==> src/rtl/fifo_pkg.sv <==
// Shared FIFO pointer helpers: default geometry plus binary/Gray conversion.
// The read-side pointer block imports this package too, so both domains
// encode and decode pointers identically.
package fifo_pkg;

  localparam int DEFAULT_ADDRESS_SIZE      = 4;
  localparam int DEFAULT_ALMOST_FULL_LEVEL = 14;

  // Conversions work on a wide word; callers zero-extend their pointer in
  // and truncate the result back to pointer width. Zero upper bits leave
  // both conversions unaffected.
  localparam int PTR_FN_W = 32;
  typedef logic [PTR_FN_W-1:0] ptr_word_t;

  function automatic ptr_word_t bin_to_gray(input ptr_word_t bin);
    return bin ^ (bin >> 1);
  endfunction

  function automatic ptr_word_t gray_to_bin(input ptr_word_t gray);
    ptr_word_t bin;
    bin[PTR_FN_W-1] = gray[PTR_FN_W-1];
    for (int i = PTR_FN_W - 2; i >= 0; i--) begin
      bin[i] = bin[i+1] ^ gray[i];
    end
    return bin;
  endfunction

endpackage

==> src/rtl/fifo_wptr_full_if.sv <==
// Write-side pointer/flag bundle between the producer, the write-pointer
// block and the dual-clock RAM. The slave modport is the pointer block.
interface fifo_wptr_full_if
  import fifo_pkg::*;
#(
  parameter int ADDRESS_SIZE = DEFAULT_ADDRESS_SIZE
);

  logic                    w_en;
  logic [ADDRESS_SIZE:0]   r_ptr_gray;
  logic [ADDRESS_SIZE-1:0] w_adrs;
  logic [ADDRESS_SIZE:0]   w_ptr_gray;
  logic                    full;
  logic                    almost_full;
  logic [ADDRESS_SIZE:0]   w_count;
  logic                    overflow;

  modport master (
    output w_en, r_ptr_gray,
    input  w_adrs, w_ptr_gray, full, almost_full, w_count, overflow
  );

  modport slave (
    input  w_en, r_ptr_gray,
    output w_adrs, w_ptr_gray, full, almost_full, w_count, overflow
  );

endinterface

==> src/rtl/sync_2ff.sv <==
// Two-flop synchronizer for a Gray-coded bus crossing into this clock.
// Only one bit changes per source update, so per-bit capture is coherent.
module sync_2ff #(
  parameter int WIDTH = 5
) (
  input  logic             clk,
  input  logic             rst,
  input  logic [WIDTH-1:0] i_d,
  output logic [WIDTH-1:0] o_q
);

  logic [WIDTH-1:0] r_meta;
  logic [WIDTH-1:0] r_sync;

  // Two capture stages; the first may go metastable, the second settles it.
  always_ff @(posedge clk or posedge rst) begin
    if (rst) begin
      r_meta <= '0;
      r_sync <= '0;
    end else begin
      r_meta <= i_d;
      r_sync <= r_meta;
    end
  end

  assign o_q = r_sync;

endmodule

==> src/rtl/fifo_wptr_full.sv <==
// Write-domain pointer and flag logic of an asynchronous FIFO.
// Keeps the binary/Gray write pointers, synchronizes the read pointer, and
// produces registered full, almost_full, occupancy and sticky overflow.
// full is pessimistic: it can only clear once the synchronized read pointer
// has moved, never earlier. ADDRESS_SIZE must be at least 2.
module fifo_wptr_full
  import fifo_pkg::*;
#(
  parameter int ADDRESS_SIZE      = DEFAULT_ADDRESS_SIZE,
  parameter int ALMOST_FULL_LEVEL = DEFAULT_ALMOST_FULL_LEVEL
) (
  input  logic           w_clk,
  input  logic           reset,
  fifo_wptr_full_if.slave bus
);

  localparam int PTR_W = ADDRESS_SIZE + 1;
  localparam logic [PTR_W-1:0] AF_LEVEL = PTR_W'(ALMOST_FULL_LEVEL);

  logic [PTR_W-1:0] r_bin;
  logic [PTR_W-1:0] r_gray;
  logic             r_full;
  logic             r_almost_full;
  logic [PTR_W-1:0] r_count;
  logic             r_overflow;

  logic             w_accept;
  logic [PTR_W-1:0] w_bin_next;
  logic [PTR_W-1:0] w_gray_next;
  logic [PTR_W-1:0] w_rptr_sync;
  logic [PTR_W-1:0] w_rptr_bin;
  logic [PTR_W-1:0] w_full_target;
  logic             w_full_next;
  logic [PTR_W-1:0] w_count_next;
  logic             w_almost_full_next;

  // Read pointer enters this domain only through the synchronizer.
  sync_2ff #(
    .WIDTH(PTR_W)
  ) u_rptr_sync (
    .clk (w_clk),
    .rst (reset),
    .i_d (bus.r_ptr_gray),
    .o_q (w_rptr_sync)
  );

  // A write is taken only while not full; this is also the RAM write enable.
  assign w_accept    = bus.w_en & ~r_full;
  assign w_bin_next  = r_bin + PTR_W'(w_accept);
  assign w_gray_next = PTR_W'(bin_to_gray(ptr_word_t'(w_bin_next)));
  assign w_rptr_bin  = PTR_W'(gray_to_bin(ptr_word_t'(w_rptr_sync)));

  // Full when the writer is one lap ahead: in Gray code that is the read
  // pointer with its two MSBs inverted and all other bits equal.
  assign w_full_target      = {~w_rptr_sync[PTR_W-1:PTR_W-2], w_rptr_sync[PTR_W-3:0]};
  assign w_full_next        = (w_gray_next == w_full_target);
  assign w_count_next       = w_bin_next - w_rptr_bin;
  assign w_almost_full_next = (w_count_next >= AF_LEVEL);

  // Pointer, flag and occupancy registers, all advancing on the same edge.
  always_ff @(posedge w_clk or posedge reset) begin
    if (reset) begin
      r_bin         <= '0;
      r_gray        <= '0;
      r_full        <= 1'b0;
      r_almost_full <= 1'b0;
      r_count       <= '0;
      r_overflow    <= 1'b0;
    end else begin
      r_bin         <= w_bin_next;
      r_gray        <= w_gray_next;
      r_full        <= w_full_next;
      r_almost_full <= w_almost_full_next;
      r_count       <= w_count_next;
      if (bus.w_en && r_full) begin
        r_overflow <= 1'b1;
      end
    end
  end

  assign bus.w_adrs      = r_bin[ADDRESS_SIZE-1:0];
  assign bus.w_ptr_gray  = r_gray;
  assign bus.full        = r_full;
  assign bus.almost_full = r_almost_full;
  assign bus.w_count     = r_count;
  assign bus.overflow    = r_overflow;

endmodule

==> src/flat_wrapper.sv <==
// flat-port wrapper written by rule: the top's interface ports become plain ports
module fifo_wptr_full_flat import fifo_pkg::*;
#(
  parameter int ADDRESS_SIZE      = DEFAULT_ADDRESS_SIZE,
  parameter int ALMOST_FULL_LEVEL = DEFAULT_ALMOST_FULL_LEVEL
)
  (w_clk, reset, bus_w_en, bus_r_ptr_gray, bus_w_adrs, bus_w_ptr_gray, bus_full, bus_almost_full, bus_w_count, bus_overflow);
  fifo_wptr_full_if #(.ADDRESS_SIZE(ADDRESS_SIZE)) bus_i ();
  input  logic w_clk;
  input  logic reset;
  input wire logic [$bits(bus_i.w_en)-1:0] bus_w_en;
  input wire logic [$bits(bus_i.r_ptr_gray)-1:0] bus_r_ptr_gray;
  output wire logic [$bits(bus_i.w_adrs)-1:0] bus_w_adrs;
  output wire logic [$bits(bus_i.w_ptr_gray)-1:0] bus_w_ptr_gray;
  output wire logic [$bits(bus_i.full)-1:0] bus_full;
  output wire logic [$bits(bus_i.almost_full)-1:0] bus_almost_full;
  output wire logic [$bits(bus_i.w_count)-1:0] bus_w_count;
  output wire logic [$bits(bus_i.overflow)-1:0] bus_overflow;
  assign bus_i.w_en = bus_w_en;
  assign bus_i.r_ptr_gray = bus_r_ptr_gray;
  assign bus_w_adrs = bus_i.w_adrs;
  assign bus_w_ptr_gray = bus_i.w_ptr_gray;
  assign bus_full = bus_i.full;
  assign bus_almost_full = bus_i.almost_full;
  assign bus_w_count = bus_i.w_count;
  assign bus_overflow = bus_i.overflow;
  fifo_wptr_full #(.ADDRESS_SIZE(ADDRESS_SIZE), .ALMOST_FULL_LEVEL(ALMOST_FULL_LEVEL)) u_core (.w_clk(w_clk), .reset(reset), .bus(bus_i));
endmodule
==> config.mk <==
export PLATFORM = ihp-sg13g2
export DESIGN_NAME = fifo_wptr_full_flat
export DESIGN_NICKNAME = d
export VERILOG_FILES = /design/src/rtl/fifo_pkg.sv /design/src/rtl/fifo_wptr_full_if.sv /design/src/rtl/sync_2ff.sv /design/src/rtl/fifo_wptr_full.sv /design/src/flat_wrapper.sv
export SDC_FILE = /design/constraint.sdc
export NUM_CORES = 1
export LEC_CHECK = 0
export BUFFER_PORTS_ARGS = -buffer_cell sg13g2_buf_2
export CAP_MARGIN = 15
export CORE_MARGIN = 20
export CORE_UTILIZATION = 47
export DETAILED_ROUTE_END_ITERATION = 8
export PLACE_DENSITY = 0.73
export SLEW_MARGIN = 20
export SYNTH_ARGS = -nofsm -noshare
export SYNTH_HDL_FRONTEND = slang
export SYNTH_HIERARCHICAL = 1
export SYNTH_SLANG_ARGS = --single-unit
export TNS_END_PERCENT = 100
==> constraint.sdc <==
create_clock -name w_clk -period 1.35 [get_ports w_clk]
set_input_delay 0 -clock w_clk [delete_from_list [all_inputs] [get_ports w_clk]]
set_output_delay 0 -clock w_clk [all_outputs]
set_load 0.03 [all_outputs]
==> results of run 1 <==
## final timing paths
kind | endpoint | startpoint | slack, ps
max | u_core/bus.w_count[4] | u_core/u_rptr_sync/o_q[2] | -130
min | u_core/bus.overflow | bus_w_en | 20
max reg2reg | u_core/bus.w_count[4] | u_core/u_rptr_sync/o_q[2] | -130
min reg2reg | u_core/u_rptr_sync/o_q[1] | u_core/u_rptr_sync/r_meta[1] | 190
max in group asynchronous | u_core/bus.w_ptr_gray[1] | reset | 980
min in group asynchronous | u_core/u_rptr_sync/o_q[2] | reset | 30
## cell usage in the layout (no fill, tap or decap), drive strengths merged, types with 5 or more instances in the layout
master and instances:
xnor2 22, nand4 8, nand2 10, dfrbpq 27, nor3 10, o21ai 9, nand2b 5, a21oi 13
nor2 12, inv 14, buf 92, dlygate4sd3 5
## cells in the mapped netlist, types with 2 or more instances
library cell	instances
a21o_1	3
a21oi_1	13
a221oi_1	4
and2_1	4
buf_1	2
buf_2	3
dfrbpq_1	27
inv_1	9
inv_2	4
mux2_1	2
nand2_1	10
nand2b_1	4
nand3_1	4
nand4_1	8
nor2_1	12
nor2b_1	3
nor3_1	10
nor4_1	4
o21ai_1	9
xnor2_1	22
xor2_1	4
## layer usage
metal | vias to the layer above | GRT usage | part of all wire
Metal5 | - | 0 | 0
Metal4 | 0 | 0.001384 | 0.066
Metal2 | 677 | 0.1481 | 0.53
Metal1 | 779 | - | -
Metal3 | 82 | 0.08228 | 0.40
## cells by family (layout without fill, tap and decap cells)
family | after synthesis | after routing
muxes | 2 | 2
xor gates and xnor gates | 26 | 26
buffers and inverters | 19 | 111
and+or+nand+nor | 64 | 64
DFF | 27 | 27
AOI/OAI and AO/OA | 30 | 30
## power groups by stage
| stage | registers [mW] | logic, mW | clock network, mW |
|---|---|---|---|
| after floorplan | 1.81 | 1.00 | 0 |
| after global placement | 1.58 | 1.80 | 0 |
| after detailed placement | 1.58 | 1.87 | 0 |
| after CTS | 1.57 | 1.97 | 0.343 |
| after global routing | 1.59 | 2.22 | 0.369 |
| final | 1.57 | 2.05 | 0.328 |
## registers in the layout, summed over array words and instances (netlist names)
name and cells:
u_core/bus.w_ptr_gray 4, u_core/u_rptr_sync/o_q 5, u_core/bus.full 1, u_core/bus.almost_full 1
u_core/bus.overflow 1, u_core/r_bin 5, u_core/bus.w_count 5, u_core/u_rptr_sync/r_meta 5
## repair_timing
item,CTS,global route
pin swaps,8,13
hold buffers,5,0
setup buffers,9,8
endpoints found under the hold margin,5,0
gates resized for setup,5,3
endpoints found under the setup margin,4,5
## final cells by class
cell class | instances | area (um^2)
fillers | 279 | 1862
multi-input cells | 122 | 1352
clock buffers | 7 | 87.09
flip-flops and latches | 27 | 1328
inverters | 13 | 78.02
repair buffers | 90 | 769.3
clock inverters | 1 | 5.443
## metrics by stage
step,TNS [ps],instance area [um^2]
final,-379.0,3620
after global routing,-896.5,3620
after CTS,-179.0,3554
after detailed placement,-272.3,3291
after global placement,-143.3,3291
after floorplan,-286.1,2772
==> summary.txt, run 1 <==
Final hold vios -> 0
Chip height -> 116.6 um
Ports -> 25
Netlist cell types -> 28
Largest family of logic cells by synthesized area -> simple AND/OR/NAND/NOR gates
DRT Wirelength -> 5598 um
Design Power -> 3.947 mW
Hold path depth -> 2
Area share of the largest cell type after synthesis -> 0.4796
Worst Tran Pin Value -> 236.7 ps
Critical path startpoint category -> flop
N_taps -> 0
# nets final -> 267
CTS tree -> done
Diodes inserted -> 0
Post-synth top area cell -> dfrbpq_1
Max Transition Viols Final -> 0
Worst slack, placed -> -127.7 ps
WL Metal3 -> 2243 um
Endpoints failing setup -> 5
Unrepaired setup endpoints after global routing -> true
Multiplexer area fraction after synthesis -> 0.01316
Vias in the first global route -> 1459
Pins over their fanout limit -> 0
Starting Density -> 0.5031
First-pass GRT wire length -> 8654 um
Metal2 WL -> 2982 um
Core footprint -> 5481 um^2
Fraction of layout cells with a size suffix above 1 -> 0.2038
Detailed placer's ending HPWL -> 4193 um
GR Util All Layers -> 0.05573
Worst Skew -> 5.995 ps
Worst EP required -> 1420 ps
Std cell rows -> 19
DR vias -> 1538
Post-Layout Cell Count -> 260
RePlAce Congestion -> 0.4892
Metal4 Wirelength -> 372 um
Clock buffer depth -> 2
Via density -> 5.915
Final WS setup -> -129.5 ps
Clock share of power -> 0.083
Compound-gate portion of the synthesized area -> 0.1112
Die area -> 13600 um^2
Seq pwr share -> 0.398
Syn Inst Count -> 168
Cell Int Power -> 2.513 mW
HP Class -> input pin to flop
Avg Cell Area, Syn -> 16.42 um^2
Sw frac -> 0.3633
Switching power total -> 1.434 mW
Worst IR Drop VDD -> 9.761 mV
DRT iter0 DRCs -> 136
Crit path kind -> flop to flop
Inst Count DP -> 233
Clk slew on worst S/H paths -> 50 ps
Max cap viols -> 0
Drt first pass iters -> 4
Clock sinks -> 27
Root Buffer -> buf_4
Cell family with most CP delay -> XOR/XNOR gates
Crit-path slowest cell -> dfrbpq_1
Die X -> 116.6 um
WL/cell -> 21.53 um
Leak Pwr -> 136.9 nW
Largest net degree at the start of global routing -> 9
Synth top area cells -> dfrbpq_1 (48%), xnor2_1 (12%), a21oi_1 (4.3%)
R2r worst-path depth -> 11
TritonCTS buffer count -> 5
Buf/Inv on CP -> 3
Final min period -> 1479 ps
Status -> complete, but fails checks
Pwr Density -> 1090 nW/um^2
Total gr overflow -> 0
Sequential share of the synthesized area -> 0.4796
Crit path cell chain -> xnor2_1, xnor2_1, buf_1, buf_1, o21ai_1, a21oi_2, nand3_1, buf_1, o21ai_1, mux2_1, xnor2_1
Syn Std Cell Area -> 2758 um^2
Final Core Density -> 0.6604
Critical Path Max Stage Delay -> 200 ps
Worst endpoint data arrival time -> 1550 ps
Initial antenna violation count -> 0
XOR/XNOR Fraction of Synth Area -> 0.1368
Fin Hold WS -> 17.74 ps
# DRC -> 0
Final Cycle Share -> 1.096
Syn. warnings -> 5
Antenna viol nets, final -> 0
Worst skew pair latency -> 200 ps
Crit. End Element -> flop
H-tree depth -> 2
Area grow syn2layout -> 31.25%
#FFs+latches synth -> 27
CP Depth -> 11
Simple-gate area share of the yosys netlist -> 0.2105
Syn nets -> 176
Maximum fanout along the worst path -> 4
Ys flop type -> dfrbpq_1
PortBufs -> 24
Fmax -> 675.9 MHz
Failing checks -> negative setup slack
Slew Limit Headroom -> 0.9056
Comb pwr share -> 0.519
Power figures use the tool's default switching activity.
==> run 2: changes to the inputs <==
- HOLD_SLACK_MARGIN: not set -> 0.12
==> summary.txt, run 2 (synthesis results as in run 1) <==
Status -> complete, but fails checks
Failing checks -> negative setup slack
R2r worst-path depth -> 11 (unchanged)
Min-Delay Endpoint -> u_core/u_rptr_sync/o_q[1]
Worst EP required -> 1420 ps (about the same)
WL/cell -> 21.37 um (-0.75%)
Max Transition Viols Final -> 0 (unchanged)
Final min period -> 1479 ps (-0.8940 ps)
CTS tree -> done
Antenna viol nets, final -> 0 (unchanged)
HP Class -> flop to flop
Pins over their fanout limit -> 0 (unchanged)
Final hold vios -> 0 (unchanged)
Fin Hold WS -> 193.9 ps (+176.2 ps)
TritonCTS buffer count -> 5 (unchanged)
Diodes inserted -> 0 (unchanged)
Worst skew pair latency -> 200 ps (about the same)
R2R Path Start -> u_core/u_rptr_sync/o_q[2]
Max cap viols -> 0 (unchanged)
Via density -> 5.878 (-0.63%)
Total gr overflow -> 0 (unchanged)
Worst slack, placed -> -127.7 ps (unchanged)
Worst IR Drop VDD -> 7.517 mV (-23%)
Unrepaired setup endpoints after global routing -> true
Ports -> 25 (unchanged)
Die area -> 13600 um^2 (unchanged)
Commonest non-fill, non-tap cell in the layout -> buf_1
Critical path startpoint category -> flop
Crit. End Element -> flop
Starting Density -> 0.5031 (unchanged)
Final Cycle Share -> 1.095 (about the same)
Final Core Density -> 0.6663 (+0.005959)
N_taps -> 0 (unchanged)
Hold path depth -> 0 (-2)
First-pass GRT wire length -> 8654 um (unchanged)
Worst Skew -> 6.042 ps (+0.04739 ps)
Clk slew on worst S/H paths -> 50 ps (about the same)
# nets final -> 269 (+0.75%)
Reg2Reg Capture Point -> u_core/bus.w_count[4]
Maximum fanout along the worst path -> 4 (unchanged)
Core footprint -> 5481 um^2 (unchanged)
Initial antenna violation count -> 0 (unchanged)
Hold Startpoint -> u_core/u_rptr_sync/r_meta[1]
Clock sinks -> 27 (unchanged)
Chip height -> 116.6 um (unchanged)
Slew Limit Headroom -> 0.9038 (-0.001836)
Clock buffer depth -> 2 (unchanged)
Worst Tran Pin Value -> 241.3 ps (+4.603 ps)
Die X -> 116.6 um (unchanged)
Post-Layout Cell Count -> 262 (+0.77%)
DRT iter0 DRCs -> 124 (-8.8%)
DRT Wirelength -> 5599 um (about the same)
Fmax -> 676.3 MHz (about the same)
Final setup TNS -> -383.7 ps (-4.654 ps)
Root Buffer -> buf_4
Fraction of layout cells with a size suffix above 1 -> 0.2023 (-0.001556)
Detailed placer's ending HPWL -> 4193 um (unchanged)
Worst endpoint data arrival time -> 1550 ps (about the same)
Area grow syn2layout -> 32.43%
Vias in the first global route -> 1462 (+0.21%)
Std cell rows -> 19 (unchanged)
Post-placement cell area -> 3291 um^2 (unchanged)
Crit path kind -> flop to flop
Largest net degree at the start of global routing -> 9 (unchanged)
Reg2Reg Setup Slack -> -130 ps (about the same)
Inst Count DP -> 233 (unchanged)
Final WS setup -> -128.6 ps (+0.8940 ps)
GR Util All Layers -> 0.05565 (-0.00007431)
Leak Pwr -> 135.7 nW (-0.86%)
PortBufs -> 24 (unchanged)
RePlAce Congestion -> 0.4892 (unchanged)
H-tree depth -> 2 (unchanged)
Pwr Density -> 1081 nW/um^2 (-0.85%)
# DRC -> 0 (unchanged)
DR vias -> 1540 (+0.13%)
Most frequent cells in the layout -> buf_1 (56), buf_2 (30), dfrbpq_1 (24), xnor2_1 (22), a21oi_1 (11)
# fillers -> 277 (-0.72%)
Design Power -> 3.949 mW (about the same)
Drt first pass iters -> 4 (unchanged)
Design Area, Final -> 3652 um^2 (+0.90%)
Endpoints failing setup -> 5 (unchanged)
==> run 2: cell types whose count changed in the layout (fill, tap and decap cells not counted), sizes merged <==
cell and change:
dlygate4sd3 +2
==> run 2: worst max path at each step <==
stage	start	to	slack, ps
floorplan	u_core/r_bin[0]	u_core/bus.almost_full	-150
global placement	u_core/r_bin[0]	u_core/bus.almost_full	-90
detailed placement	u_core/u_rptr_sync/o_q[4]	u_core/bus.almost_full	-130
CTS	u_core/bus.full	u_core/bus.almost_full	-100
global route	u_core/r_bin[0]	u_core/bus.almost_full	-250
finish	u_core/u_rptr_sync/o_q[2]	u_core/bus.w_count[4]	-130
==> run 2: critical path, cell delays in order, from the launching register on <==
cell and delay [ps]:
dfrbpq_1 200, xnor2_1 120, xnor2_1 160, buf_1 110, buf_1 80, o21ai_1 60, a21oi_2 120, nand3_1 130
buf_1 100, o21ai_1 50, mux2_1 130, xnor2_1 90
==> run 2: per-layer routing <==
| layer | wire [um] | up-vias | share of wire | GRT usage |
|---|---|---|---|---|
| Metal3 | 2253 | 78 | 0.40 | 0.08228 |
| Metal5 | 5 | - | 0.00089 | 0 |
| Metal1 | - | 783 | - | - |
| Metal2 | 3009 | 677 | 0.54 | 0.1478 |
| Metal4 | 330 | 2 | 0.059 | 0.001384 |
==> run 2: timing repair <==
action	4_1_cts	5_1_grt
setup buffers	9	8
endpoints found under the hold margin	10	0
pin swaps	8	13
hold buffers	7	0
gates resized for setup	5	3
setup endpoints to repair	4	5
==> run 2: power breakdown <==
group | internal [mW] | switching (mW)
clock | 0.156 | 0.171
combinational | 0.881 | 1.17
sequential | 1.48 | 0.0909
total | 2.52 | 1.43
==> run 2: layout make-up <==
cell class / instances / area [um^2] / share of cell area
inverters: 13 / 78.02 / 0.02136
flip-flops and latches: 27 / 1328 / 0.3636
clock inverters: 1 / 5.443 / 0.001490
multi-input cells: 122 / 1352 / 0.3701
repair buffers: 92 / 802.0 / 0.2196
clock buffers: 7 / 87.09 / 0.02384
==> run 3: changes to the inputs <==
- TNS_END_PERCENT: 100 -> 30
==> summary.txt, run 3 (synthesis results as in run 1) <==
Status -> complete, but fails checks
Final Cycle Share -> 1.148 (+0.05273)
Root Buffer -> buf_4
Inst Count DP -> 235 (+0.86%)
Clock buffer depth -> 2 (unchanged)
N_taps -> 0 (unchanged)
Antenna viol nets, final -> 0 (unchanged)
Design Area, Final -> 3611 um^2 (-1.1%)
GR Util All Layers -> 0.06093 (+0.005276)
PortBufs -> 24 (unchanged)
Failing checks -> negative setup slack
H-tree depth -> 2 (unchanged)
Worst EP required -> 1400 ps (-20 ps)
Hold path depth -> 0 (unchanged)
Worst Skew -> 2.144 ps (-3.898 ps)
Area grow syn2layout -> 30.92%
R2r worst-path depth -> 10 (-1)
Max cap viols -> 0 (unchanged)
Critical path's most frequent cell -> buf_1
Endpoints failing setup -> 4 (-1)
Starting Density -> 0.5031 (unchanged)
Die X -> 116.6 um (unchanged)
HP Class -> flop to flop
Worst IR Drop VDD -> 8.982 mV (+19%)
Fraction of layout cells with a size suffix above 1 -> 0.2109 (+0.008647)
Clk slew on worst S/H paths -> 50 ps (about the same)
Reg2Reg Capture Point -> u_core/bus.almost_full
Critical path startpoint category -> flop
Worst endpoint data arrival time -> 1600 ps (+50 ps)
# nets final -> 263 (-2.2%)
Worst slack, placed -> -203.2 ps (-75.51 ps)
Min-Delay Endpoint -> u_core/u_rptr_sync/o_q[2]
RePlAce Congestion -> 0.4898 (+0.12%)
Metal4 Wirelength -> 482 um (+46%)
Max Transition Viols Final -> 0 (unchanged)
Worst skew pair latency -> 200 ps (about the same)
Via density -> 5.980 (+1.7%)
Clock sinks -> 27 (unchanged)
DRT iter0 DRCs -> 163 (+31%)
WL/cell -> 23.02 um (+7.7%)
Critical Path Max Stage Delay -> 190 ps (about the same)
Final hold vios -> 0 (unchanged)
Final WS setup -> -199.8 ps (-71.19 ps)
Hold Startpoint -> u_core/u_rptr_sync/r_meta[2]
Diodes inserted -> 0 (unchanged)
Metal2 WL -> 3160 um (+5.0%)
Die area -> 13600 um^2 (unchanged)
R2R Path Start -> u_core/bus.full
Chip height -> 116.6 um (unchanged)
Slew Limit Headroom -> 0.9072 (+0.003402)
Drt first pass iters -> 6 (+2)
CTS tree -> done
Fmax -> 645.3 MHz (-4.6%)
Post-placement cell area -> 3317 um^2 (+0.77%)
Pwr Density -> 1094 nW/um^2 (+1.2%)
DR vias -> 1531 (-0.58%)
DRT Wirelength -> 5894 um (+5.3%)
Commonest non-fill, non-tap cell in the layout -> buf_1
Initial antenna violation count -> 0 (unchanged)
Crit path kind -> flop to flop
Total gr overflow -> 0 (unchanged)
Most frequent cells in the layout -> buf_1 (46), buf_2 (33), dfrbpq_1 (24), xnor2_1 (22), nor2_1 (12)
Std cell rows -> 19 (unchanged)
Final Core Density -> 0.6587 (-0.007614)
# DRC -> 0 (unchanged)
TritonCTS buffer count -> 5 (unchanged)
Fin Hold WS -> 198.3 ps (+4.353 ps)
Post-Layout Cell Count -> 256 (-2.3%)
Crit-path slowest cell -> dfrbpq_2
Leak Pwr -> 141.9 nW (+4.6%)
Ports -> 25 (unchanged)
First-pass GRT wire length -> 9417 um (+8.8%)
Largest net degree at the start of global routing -> 9 (unchanged)
WL Metal3 -> 2244 um (-0.40%)
Vias in the first global route -> 1500 (+2.6%)
Pins over their fanout limit -> 0 (unchanged)
Maximum fanout along the worst path -> 5 (+1)
Detailed placer's ending HPWL -> 4456 um (+6.3%)
Unrepaired setup endpoints after global routing -> true
Worst Tran Pin Value -> 232.8 ps (-8.529 ps)
Crit. End Element -> flop
Reg2Reg Setup Slack -> -200 ps (-70 ps)
Core footprint -> 5481 um^2 (unchanged)
Final min period -> 1550 ps (+71.19 ps)
Crit path cell chain -> nand2b_2, buf_1, xnor2_1, buf_1, nor3_2, a21oi_2, and2_1, mux2_1, nand4_1, a221oi_1
## run 3: cell count changes in the layout (fill, tap and decap cells not counted)
cell     previous run  this run
buf_1              56        46
buf_2              30        33
nor2_1             10        12
nor2_2              2         0
buf_4               5         6
nand2_1             9        10
nand2_2             1         0
## run 3: worst max path at each step
stage	cells past startpoint	end	from	slack, ps
3_3_place_gp	9	u_core/bus.almost_full	u_core/r_bin[0]	-120
4_1_cts	10	u_core/bus.almost_full	u_core/bus.full	-200
5_1_grt	11	u_core/bus.almost_full	u_core/u_rptr_sync/o_q[2]	-350
2_1_floorplan	9	u_core/bus.almost_full	u_core/r_bin[0]	-150
3_5_place_dp	9	u_core/bus.almost_full	u_core/r_bin[0]	-200
6_report	10	u_core/bus.almost_full	u_core/bus.full	-200
## run 3: stage by stage
stage	total power, mW	setup TNS, ps
final	3.951	-506.5
after global routing	4.198	-1141
after CTS	3.910	-453.6
after detailed placement	3.513	-423.9
after global placement	3.429	-218.6
after floorplan	2.816	-303.1
## run 3: power breakdown
part | internal (mW) | switching [mW] | total [mW]
Clock | 0.156 | 0.163 | 0.319
Combinational | 0.884 | 1.18 | 2.06
Sequential | 1.48 | 0.0882 | 1.57
Total | 2.52 | 1.43 | 3.95
## run 3: critical path: cells and delay by family, from the launching register on
family                 cells  cell delay [ps]
AND/OR/NAND/NOR            4              420
AO/OA/AOI/OAI              2              290
buffers and inverters      2              200
flip-flops                 1              190
XOR/XNOR                   1              150
multiplexers               1              140
## run 3: final cells by class
class | count | area [um^2]
inverter | 13 | 78.02
fill | 267 | 1871
multi-input combinational | 122 | 1341
clock buffer | 7 | 87.09
clock inverter | 1 | 5.443
timing repair buffer | 86 | 771.1
sequential | 27 | 1328
## run 3: routing by layer
metal   global-route usage  share of wire  up-vias
Metal1                   -              -      781
Metal5                   0         0.0012        -
Metal4             0.01107          0.082        3
Metal2              0.1678           0.54      659
Metal3             0.07840           0.38       88
## run 3: timing repair
item	CTS	global route
cloned	0	0
setup buffers	2	4
hold buffers	7	0
hold endpoints to repair	11	0
pin swaps	3	9
endpoints found under the setup margin	5	5
gates resized for setup	5	2
